### src/rtl/piso_bit_serializer.sv
// rtl/piso_bit_serializer.sv - parallel-in serial-out bit serializer with load handshake (optional parity bit: PISO_PARITY_EN)
module piso_bit_serializer #(
  parameter int WIDTH     = 8,
  parameter bit MSB_FIRST = 1'b1
) (
  input  logic             clk,
  input  logic             reset,
  input  logic [WIDTH-1:0] data_in,
  input  logic             load_valid,
  output logic             load_ready,
  input  logic             shift_en,
  output logic             x_out,
  output logic             x_valid,
  output logic             busy,
  output logic             done
);

  localparam int CW = $clog2(WIDTH);
  localparam logic [CW-1:0] LAST = CW'(WIDTH - 1);

`ifdef PISO_PARITY_EN
  typedef enum logic [1:0] {IDLE, SHIFT, PARITY} state_t;
`else
  typedef enum logic [0:0] {IDLE, SHIFT} state_t;
`endif

  state_t           state_q, state_d;
  logic [WIDTH-1:0] sreg_q, sreg_d;
  logic [CW-1:0]    cnt_q, cnt_d;
  logic             done_q, done_d;
`ifdef PISO_PARITY_EN
  logic             par_q, par_d;
`endif

  // State, shift register, bit counter and done pulse; async active-low clear
  always_ff @(posedge clk or negedge reset) begin
    if (!reset) begin
      state_q <= IDLE;
      sreg_q  <= '0;
      cnt_q   <= '0;
      done_q  <= 1'b0;
`ifdef PISO_PARITY_EN
      par_q   <= 1'b0;
`endif
    end else begin
      state_q <= state_d;
      sreg_q  <= sreg_d;
      cnt_q   <= cnt_d;
      done_q  <= done_d;
`ifdef PISO_PARITY_EN
      par_q   <= par_d;
`endif
    end
  end

  // Next-state and output decode; outputs depend only on registered state
  always_comb begin
    state_d    = state_q;
    sreg_d     = sreg_q;
    cnt_d      = cnt_q;
    done_d     = 1'b0;
`ifdef PISO_PARITY_EN
    par_d      = par_q;
`endif
    load_ready = 1'b0;
    x_valid    = 1'b0;
    x_out      = 1'b0;
    case (state_q)
      IDLE: begin
        load_ready = 1'b1;
        if (load_valid) begin
          sreg_d  = data_in;
          cnt_d   = '0;
          state_d = SHIFT;
`ifdef PISO_PARITY_EN
          par_d   = ^data_in;
`endif
        end
      end
      SHIFT: begin
        x_valid = 1'b1;
        x_out   = MSB_FIRST ? sreg_q[WIDTH-1] : sreg_q[0];
        if (shift_en) begin
          if (cnt_q == LAST) begin
            // Clear the datapath so a stale bit never lingers into IDLE
            sreg_d  = '0;
            cnt_d   = '0;
`ifdef PISO_PARITY_EN
            state_d = PARITY;
`else
            state_d = IDLE;
            done_d  = 1'b1;
`endif
          end else begin
            sreg_d = MSB_FIRST ? {sreg_q[WIDTH-2:0], 1'b0}
                               : {1'b0, sreg_q[WIDTH-1:1]};
            cnt_d  = cnt_q + 1'b1;
          end
        end
      end
`ifdef PISO_PARITY_EN
      PARITY: begin
        x_valid = 1'b1;
        x_out   = par_q;
        if (shift_en) begin
          state_d = IDLE;
          done_d  = 1'b1;
        end
      end
`endif
      default: begin
        state_d = IDLE;
      end
    endcase
  end

  assign busy = ~load_ready;
  assign done = done_q;

endmodule

### config.mk
export PLATFORM = ihp-sg13g2
export DESIGN_NAME = piso_bit_serializer
export DESIGN_NICKNAME = d
export VERILOG_FILES = /design/src/rtl/piso_bit_serializer.sv
export SDC_FILE = /design/constraint.sdc
export NUM_CORES = 1
export LEC_CHECK = 0
export BUFFER_PORTS_ARGS = -buffer_cell sg13g2_buf_1
export CORE_AREA = 18 18 81 84
export DETAILED_ROUTE_END_ITERATION = 7
export DIE_AREA = 0 0 99 102
export GPL_TIMING_DRIVEN = 0
export PLACE_DENSITY = 0.54
export SETUP_SLACK_MARGIN = 0.2
export SYNTH_ARGS = -nofsm -noshare
export SYNTH_HDL_FRONTEND = slang
export SYNTH_SLANG_ARGS = --single-unit
### constraint.sdc
create_clock -name clk -period 1.22 [get_ports clk]
set_input_delay 0.061 -clock clk [delete_from_list [all_inputs] [get_ports clk]]
set_output_delay 0.061 -clock clk [all_outputs]
set_load 0.02 [all_outputs]
Word level (Yosys, flattened, before mapping) --
Index checks and enable logic that the tools add are counted.
Word-level totals: register bits 13, latch bits 0, bits in writable memories 0, ROM bits 0, input bits 12, output and inout port bits 5, logic and storage cells 28, memories kept 0
Cells by class: $add $sub $neg 1, multipliers 0, divide/modulo/power cells 0, order comparisons 0, equal/unequal tests 3, shift-type cells 0, muxes and demuxes 18, bitwise logic cells 1, reduce and logical (&&, ||, !) cells 1
Operators by type and width (number):
- 8-bit 2-to-1 mux | 3
- 8-bit one-hot mux with 2 select lines | 1
- 1-bit 2-to-1 mux | 9
- 3-bit 2-to-1 mux | 3
- 3-bit one-hot mux with 2 select lines | 1
- 2-bit != test (second input constant) | 2
- 3-bit by 1-bit adder with 3-bit output (second input constant) | 1
- 3-bit == test (second input constant) | 1
- 1-bit one-hot mux with 2 select lines | 1
- 2-bit AND reduction | 1
- 1-bit NOT | 1

Depth between registers and ports, before layout --
Gate-level depths: netlist of the first run.
depth in word-level cells 4, gate-level depth with buffers 4, mapped depth without buffers 3

Worst setup path after synthesis of the first run --
No wires, ideal clock.
kind register to register, from reg state_q, to reg sreg_q[4], library setup time 0.124 ns, data arrival time 0.678 ns, data required time 1.096 ns, setup slack 0.418 ns, stages on the path, launching flop included 5, period minus slack after synthesis 0.802 ns, path through dfrbpq_1 mux2_2 buf_4 nor2_1 a21oi_1
On the way: word-level cells in the longest chain between the ends 3, elaborated cells on any way between the ends 5, those cells by class 2 x eq/ne; 1 x mux; 1 x bitwise; 1 x reduce/logical
Ends and longest elaborated chain:
- start, declared | line 27 | state_t state_q, state_d;
- start signal, assigned | line 46 | state_q <= state_d;
- 1-bit NOT
- 2-bit != test (no line)
- 2-bit AND reduction (no line)
- end signal, assigned | line 47 | sreg_q <= sreg_d;
- end, declared | line 28 | logic [WIDTH-1:0] sreg_q, sreg_d;
Several ways; a longest one is shown, not always the timed one. A chain may end at the register's enable or synchronous reset.

Worst setup path after layout of the first run --
from reg cnt_q[1], to reg sreg_q[5]
On the way: word-level cells in the longest chain between the ends 4
Ends and longest elaborated chain:
- start, declared | line 29 | logic [CW-1:0] cnt_q, cnt_d;
- start signal, assigned | line 48 | cnt_q <= cnt_d;
- 3-bit == test | line 84 | if (cnt_q == LAST) begin
- 8-bit 2-to-1 mux | line 84
- 8-bit 2-to-1 mux | line 83 | if (shift_en) begin
- 8-bit one-hot mux with 2 select lines | line 68 | case (state_q)
Every way passes these cells. The select of a mux whose other input is x is not followed.

==> impl_metrics.ini, run 1 <==
[routing]
vias = 519
dr.first_iter.drc_count = 21
postRouteAntennaNets = 0
metal3WireLength_um = 806
wl_metal4_um = 20
wl_metal2_um = 1320
vias_per_cell = 5.70
post_drt_wl_per_cell_um = 23.5
drt_first_pass_iters = 4
routed_wl_um = 2140
drc = 0

[floorplanning]
tapCellCount = 0
num_rows = 17
core-area_um2 = 4010
dieHeight_um = 102
initial_core_util = 0.286
die_x_um = 99
die-area_um2 = 10100
pin_count = 17

[worst_setup_path]
crit_start = cnt_q[1]
crit_end = sreg_q[5]
start_kind = flip-flop
regToRegEndpoint = sreg_q[5]
cp.arrival_ns = 1.00
r2r_slack_ns = 0.28
r2r_cells = 3
rr_startpoint = cnt_q[1]
crit_required_ns = 1.28
end_kind = flip-flop
worst-path-max-fanout = 7
crit_type = reg -> reg

[job]
cap_viol_max_count = 0

[placed_design]
place.gp.congestion = 0.440
hpwl_um = 1680
place_ws_ns = 0.245
port_buffers = 16

[power_and_ir_drop]
p_leak_nw = 171
vdd_drop_max_v = 0.00367
powerDensity_nw_per_um2 = 1040

[outcome]
status = completed

[sta]
tightest_slew_ns = 0.318
slew_headroom = 0.873
holdWs_ns = 0.0988
setup_ws_ns = 0.281
min_period_ns = 0.939
skew_ns = 0.00863
hold_viol = 0
fin_crit_sh = 0.770
finalSetupTns_ns = 0
drv_slew = 0
drv_fanout = 0
setup_viol = 0
fmax_mhz = 1060
rsz0062_at_grt = no

[cells_and_area]
seqCellArea_um2 = 639
drive_above_1_share = 0.110
multi_input_area_um2 = 464
nNetsFinal = 104
nFillCells = 276
n_antenna_cell = 0
area_delta_synth_final_pct = 16.1

[global_route]
grt_max_degree = 9
grt_usage = 0.0315
grt_pass1_wl_um = 3360
grt_pass1_vias = 537
antenna_found_initial = 0
grt-ovfl-total = 0

[clocking]
clk-insertion-delay-late_ns = 0.18
cts.path.max_buffers = 2
cts_tree = done
cts_max_level = 1
cts_inserted_buffers = 3
clock_sinks = 13
clk_pin_slew_ns = 0.08
root_buffer = buf_2
post_cts.repair.setup_buffers = 0

[logic_synthesis]
yosysUniqueCellTypes = 18
syn_inst = 67
syn_area_per_cell_um2 = 17.1
synth-seq-area-share = 0.555
yosys_warnings = 1
yosys_register_bits = 13
synth_nets = 79
netlist_area_um2 = 1150

[worst_hold_path]
min_path_type = in -> reg
==> per-layer routing <==
metal   share of wire  GRT usage
Metal2           0.61     0.0903
Metal5              0          0
Metal4         0.0093          0
Metal3           0.38     0.0409
==> state kept, by name, indices dropped and copies added (netlist names) <==
register,cells
sreg_q,8
cnt_q,3
done,1
state_q,1
==> area by class of cell <==
class                      count  area share
buffer                         3      0.0231
clock buffer                   3      0.0204
clock inverter                 1     0.00408
inverter                       3      0.0136
multi-input combinational     48       0.348
sequential                    13       0.479
timing repair buffer          20       0.112
==> critical path: stages, from the launching register on <==
cell	delay [ns]
dfrbpq_1	0.25
nand3_1	0.30
a22oi_1	0.18
a21oi_1	0.09
==> cell usage in the layout (no fill, tap or decap) <==
cell type | synthesis | final
buf_4 | 1 | 1
and4_1 | 1 | 1
inv_2 | 0 | 1
o21ai_1 | 4 | 4
inv_1 | 3 | 3
nand2_1 | 1 | 1
nor2_1 | 7 | 7
a22oi_1 | 7 | 7
mux2_2 | 1 | 1
a21oi_1 | 9 | 9
or2_1 | 1 | 1
xor2_1 | 1 | 1
nand3_1 | 4 | 4
dfrbpq_1 | 13 | 12
nand3b_1 | 1 | 1
buf_2 | 1 | 6
xnor2_1 | 1 | 1
buf_1 | 1 | 19
and2_1 | 10 | 10
dfrbpq_2 | 0 | 1
==> cells in the mapped netlist (all sizes together) <==
master | count | share of area
or2 | 1 | 0.0079
xor2 | 1 | 0.013
xnor2 | 1 | 0.013
nand3 | 4 | 0.032
mux2 | 1 | 0.017
nand2 | 1 | 0.0063
a21oi | 9 | 0.071
buf | 3 | 0.027
nand3b | 1 | 0.011
inv | 3 | 0.014
a22oi | 7 | 0.066
dfrbpq | 13 | 0.55
and4 | 1 | 0.013
o21ai | 4 | 0.032
nor2 | 7 | 0.044
and2 | 10 | 0.079
==> worst min-delay path by stage <==
stage	endpoint	start	cells after the start	slack, ns
6_report	sreg_q[7]	data_in[7]	3	0.1
5_1_grt	sreg_q[2]	data_in[2]	3	0.11
4_1_cts	sreg_q[7]	data_in[7]	3	0.1
3_5_place_dp	sreg_q[4]	data_in[4]	3	0.29
3_3_place_gp	sreg_q[2]	data_in[2]	3	0.28
2_1_floorplan	cnt_q[0]	reset	0	0.16
==> report_power, final <==
group	switching, W	total [W]	internal [W]
Clock	0.0000913	0.000144	0.0000521
Sequential	0.0000735	0.000864	0.000790
Combinational	0.000199	0.000381	0.000182
==> per-stage QoR <==
stage,utilization,instance area (um^2),instances,power [W]
global placement,0.315,1260,83,0.00123
finish,0.333,1330,91,0.00139
detailed placement,0.323,1290,87,0.00125
CTS,0.332,1330,91,0.00139
global route,0.333,1330,91,0.00146
floorplan,-,1150,67,0.00114
==> repair_timing <==
action	4_1_cts	5_1_grt
setup endpoints to repair	2	4
gates resized for setup	2	2
hold buffers	0	0
==> kinds of logic after synthesis <==
group | count (synthesis) | share of synthesized area
xor gates and xnor gates | 2 | 0.0253
buffers and inverters | 6 | 0.0411
DFF | 13 | 0.555
AOI/OAI and AO/OA | 20 | 0.169
and+or+nand+nor | 25 | 0.193
muxes | 1 | 0.0174
No activity file was read; power rests on OpenSTA's default activity.
==> run 2: changes to the inputs <==
==> constraint.sdc (replaced) <==
create_clock -name clk -period 1 [get_ports clk]
set_input_delay 0.05 -clock clk [delete_from_list [all_inputs] [get_ports clk]]
set_output_delay 0.05 -clock clk [all_outputs]
set_load 0.02 [all_outputs]
==> impl_metrics.ini, run 2 (synthesis results as in run 1) <==
[cells_and_area]
largest_registers = sreg_q x8, cnt_q x3
largest_register_ff_count = 8
nFillCells = 262
drive_above_1_share = 0.216
final_util = 0.388
regMostFlops = sreg_q
final_common_cell = buf_1
final_cell_mix = 20 x buf_1, 11 x dfrbpq_1, 10 x and2_1
area_delta_synth_final_pct = 35.5
nNetsFinal = 110
n_antenna_cell = 0

[worst_setup_path]
cp.arrival_ns = 0.88
critical_path.top_delay_family = flip-flops
crit_required_ns = 1.06
crit_type = reg -> reg
end_kind = flip-flop
path_cells = mux2_2, buf_8, buf_16, nor2_2, a21oi_2
critPathBufInv = 2
start_kind = flip-flop
critical-path-slowest-cell = dfrbpq_2
worst-path-max-fanout = 8
max_stage_delay_ns = 0.24

[clocking]
clock_sinks = 13
cts_inserted_buffers = 3
ctsHoldBuffers = 0
cts_max_level = 1
clk_pin_slew_ns = 0.08
root_buffer = buf_2
cts.path.max_buffers = 2
clk-insertion-delay-late_ns = 0.17
cts_tree = done

[global_route]
grt_max_degree = 9
use_metal4 = 0
grt_pass1_vias = 533
busiest_layer = Metal2
metal2_usage = 0.100
antenna_found_initial = 0
grt_usage = 0.0334
grt_pass1_wl_um = 3500
use_metal3 = 0.0398
grt-ovfl-total = 0

[sta]
drv_slew = 0
fmax_mhz = 1230
rsz0062_at_grt = yes
min_period_ns = 0.816
fin_crit_sh = 0.816
drv_fanout = 0
finalSetupTns_ns = 0
tightest_slew_ns = 0.261
skew_ns = 0.00687
setup_viol = 0
slew_headroom = 0.896
hold_viol = 0

[routing]
routed_wl_um = 2300
vias_per_cell = 5.77
postRouteAntennaNets = 0
drt_first_pass_iters = 4
post_drt_wl_per_cell_um = 23.7
dr.first_iter.drc_count = 46
vias = 560
drc = 0

[power_and_ir_drop]
p_seq_frac = 0.555
switching_share = 0.257
powerDensity_nw_per_um2 = 1230
p_leak_nw = 163
p_clk_frac = 0.088
p_sw_w = 0.000494
vdd_drop_max_v = 0.00373
p_int_w = 0.00143
combPwrFrac = 0.357

[floorplanning]
die-area_um2 = 10100
pin_count = 17
num_rows = 17
die_x_um = 99
initial_core_util = 0.286
core-area_um2 = 4010
dieHeight_um = 102
tapCellCount = 0

[outcome]
status = completed

[placed_design]
hpwl_um = 1630
port_buffers = 16
place.gp.congestion = 0.440

[job]
cap_viol_max_count = 0

[worst_hold_path]
min_path_type = in -> reg
run 2: cell count changes in the layout (fill, tap and decap cells not counted), sizes merged:
cell	before	now
buf	26	32
run 2: worst paths after layout:
| kind | start | endpoint | slack, ns | depth (start not counted) |
|---|---|---|---|---|
| max in group asynchronous | reset | sreg_q[1] | 0.64 | 2 |
| worst min-delay path | data_in[2] | sreg_q[2] | 0.09 | 3 |
| worst max register to register | state_q | sreg_q[5] | 0.18 | 5 |
| min in group asynchronous | reset | sreg_q[7] | 0.21 | 2 |
| worst min register to register | sreg_q[4] | sreg_q[4] | 0.31 | 2 |
| worst max-delay path | state_q | sreg_q[5] | 0.18 | 5 |
run 2: area by class of cell:
class | count | area [um^2] | area share
clock inverters | 1 | 5.44 | 0.00350
flip-flops and latches | 13 | 640 | 0.411
plain buffers | 3 | 54.4 | 0.0350
multi-input cells | 48 | 484 | 0.311
inverters | 3 | 21.8 | 0.0140
clock buffers | 3 | 27.2 | 0.0175
repair buffers | 26 | 323 | 0.207
run 2: power by group through the flow:
stage,logic [W],clock network [W],registers (W)
after global placement,0.000441,0,0.00106
final,0.000685,0.000169,0.00107
after detailed placement,0.000453,0,0.00107
after CTS,0.000608,0.000180,0.00105
after global routing,0.000751,0.000191,0.00108
after floorplan,0.000333,0,0.00106
run 2: tightest hold or removal path: stages:
cell     delay [ns]
buf_1          0.05
a22oi_1        0.07
a21oi_1        0.06
run 2: per-stage QoR:
step	power (W)	std cells	cell area (um^2)	hold WS [ns]	setup slack [ns]
after floorplan	0.00139	67	1150	0.147	0.256
after CTS	0.00184	96	1470	0.0842	0.188
after global routing	0.00203	97	1560	0.0881	0.137
final	0.00192	97	1560	0.0943	0.184
after detailed placement	0.00153	87	1300	0.277	0.0957
after global placement	0.00151	83	1270	0.271	0.141
run 2: timing repair:
action / in CTS / in global routing
pin swaps: 0 / 3
resized for setup: 14 / 11
endpoints found under the setup margin: 12 / 10
setup buffers: 5 / 1
run 2: routing by layer:
metal | share of wire | wire (um)
Metal5 | 0.0030 | 7
Metal4 | 0.013 | 31
Metal3 | 0.36 | 820
Metal2 | 0.63 | 1440
==> run 3: changes to the inputs <==
==> constraint.sdc (replaced) <==
create_clock -name clk -period 0.82 [get_ports clk]
set_input_delay 0.041 -clock clk [delete_from_list [all_inputs] [get_ports clk]]
set_output_delay 0.041 -clock clk [all_outputs]
set_load 0.02 [all_outputs]
==> impl_metrics.ini, run 3 (synthesis results as in run 1) <==
[global_route]
grt_usage = 0.0361
grt_pass1_wl_um = 3970
grt_pass1_vias = 615
grt-ovfl-total = 0
grt_max_degree = 9
antenna_found_initial = 0

[sta]
drv_fanout = 0
skew_ns = 0.00694
rsz0062_at_grt = yes
fmax_mhz = 1230
holdWs_ns = 0.0928
min_period_ns = 0.816
drv_slew = 0
fin_crit_sh = 0.995
tightest_slew_ns = 0.249
setup_ws_ns = 0.00406
setup_viol = 0
hold_viol = 0
finalSetupTns_ns = 0
slew_headroom = 0.901

[power_and_ir_drop]
powerDensity_nw_per_um2 = 1460
switching_share = 0.258
vdd_drop_max_v = 0.00475
p_leak_nw = 154
p_int_w = 0.00188
p_sw_w = 0.000654
combPwrFrac = 0.404
p_clk_frac = 0.083
p_seq_frac = 0.513

[floorplanning]
dieHeight_um = 102
die-area_um2 = 10100
tapCellCount = 0
core-area_um2 = 4010
pin_count = 17
num_rows = 17
initial_core_util = 0.286
die_x_um = 99

[clocking]
ctsHoldBuffers = 0
cts_tree = done
cts_max_level = 1
cts_inserted_buffers = 3
clk-insertion-delay-late_ns = 0.18
cts.path.max_buffers = 2
root_buffer = buf_2
clk_pin_slew_ns = 0.08
clock_sinks = 13

[worst_setup_path]
crit_type = reg -> reg
crit_required_ns = 0.88
rr_startpoint = state_q
start_kind = flip-flop
regToRegEndpoint = sreg_q[4]
r2r_cells = 5
r2r_slack_ns = 0.004
cp.arrival_ns = 0.88
end_kind = flip-flop
worst-path-max-fanout = 8
crit_start = state_q

[routing]
wl_metal4_um = 0
postRouteAntennaNets = 0
drc = 0
drt_first_pass_iters = 4
post_drt_wl_per_cell_um = 23.4
metal3WireLength_um = 894
routed_wl_um = 2410
vias = 563
dr.first_iter.drc_count = 36
wl_metal2_um = 1520
vias_per_cell = 5.47

[placed_design]
dp.cells = 87
place.gp.congestion = 0.440
port_buffers = 16
hpwl_um = 1690
place_ws_ns = -0.0985

[job]
cap_viol_max_count = 0

[cells_and_area]
stdcell_count = 103
drive_above_1_share = 0.330
largest_register_ff_count = 8
largest_registers = sreg_q x8, cnt_q x3
regMostFlops = sreg_q
n_antenna_cell = 0
final_common_cell = buf_1
final_cell_mix = 19 x buf_1, 10 x and2_1, 10 x dfrbpq_1
area_delta_synth_final_pct = 50.6
nNetsFinal = 116

[worst_hold_path]
min_path_type = in -> reg
hp-start = data_in[5]
holdPathStages = 3
hold_end = sreg_q[5]

[outcome]
status = completed
run 3: cell types whose count changed in the layout (fill, tap and decap cells not counted), sizes merged:
cell | previous run | this run
buf | 32 | 38
run 3: power by group through the flow:
stage	Combinational, W	Clock [W]	Sequential [W]
4_1_cts	0.000876	0.000217	0.00130
6_report	0.00102	0.000210	0.00130
3_3_place_gp	0.000563	0	0.00130
5_1_grt	0.00111	0.000245	0.00132
2_1_floorplan	0.000430	0	0.00130
3_5_place_dp	0.000573	0	0.00132
run 3: cell type report:
type                       count  area, um^2
fill                         256        2280
sequential                    13         642
multi-input combinational     48         512
timing repair buffer          32         459
buffer                         3        54.4
inverter                       3        29.0
clock buffer                   3        27.2
clock inverter                 1        5.44
run 3: what timing repair did:
item / in CTS / in global routing
gates resized for setup: 26 / 8
pin swaps: 1 / 5
setup buffers: 9 / 3
setup endpoints to repair: 16 / 17
run 3: worst max-delay path: stages, from the launching register on:
cell and delay [ns]:
dfrbpq_2 0.24, mux2_2 0.21, buf_8 0.09, buf_16 0.08
nor2_2 0.05, a21oi_2 0.03
run 3: per-layer routing:
metal,part of all wire,track usage
Metal3,0.37,0.0479
Metal2,0.63,0.102
Metal5,0,0
Metal4,0,0
run 3: per-stage QoR:
step	util	total power [W]	cell area (um^2)
after global routing	0.431	0.00268	1730
final	0.431	0.00253	1730
after detailed placement	0.329	0.00189	1320
after global placement	0.322	0.00187	1290
after floorplan	-	0.00173	1180
after CTS	0.405	0.00239	1620
run 3: worst max-delay path by stage:
stage,slack [ns],to,depth (start not counted)
after global routing,-0.04,sreg_q[5],5
after floorplan,0.09,sreg_q[4],4
after detailed placement,-0.1,sreg_q[4],5
after CTS,0.02,sreg_q[4],5
final,0.004,sreg_q[4],5
after global placement,-0.04,sreg_q[1],3
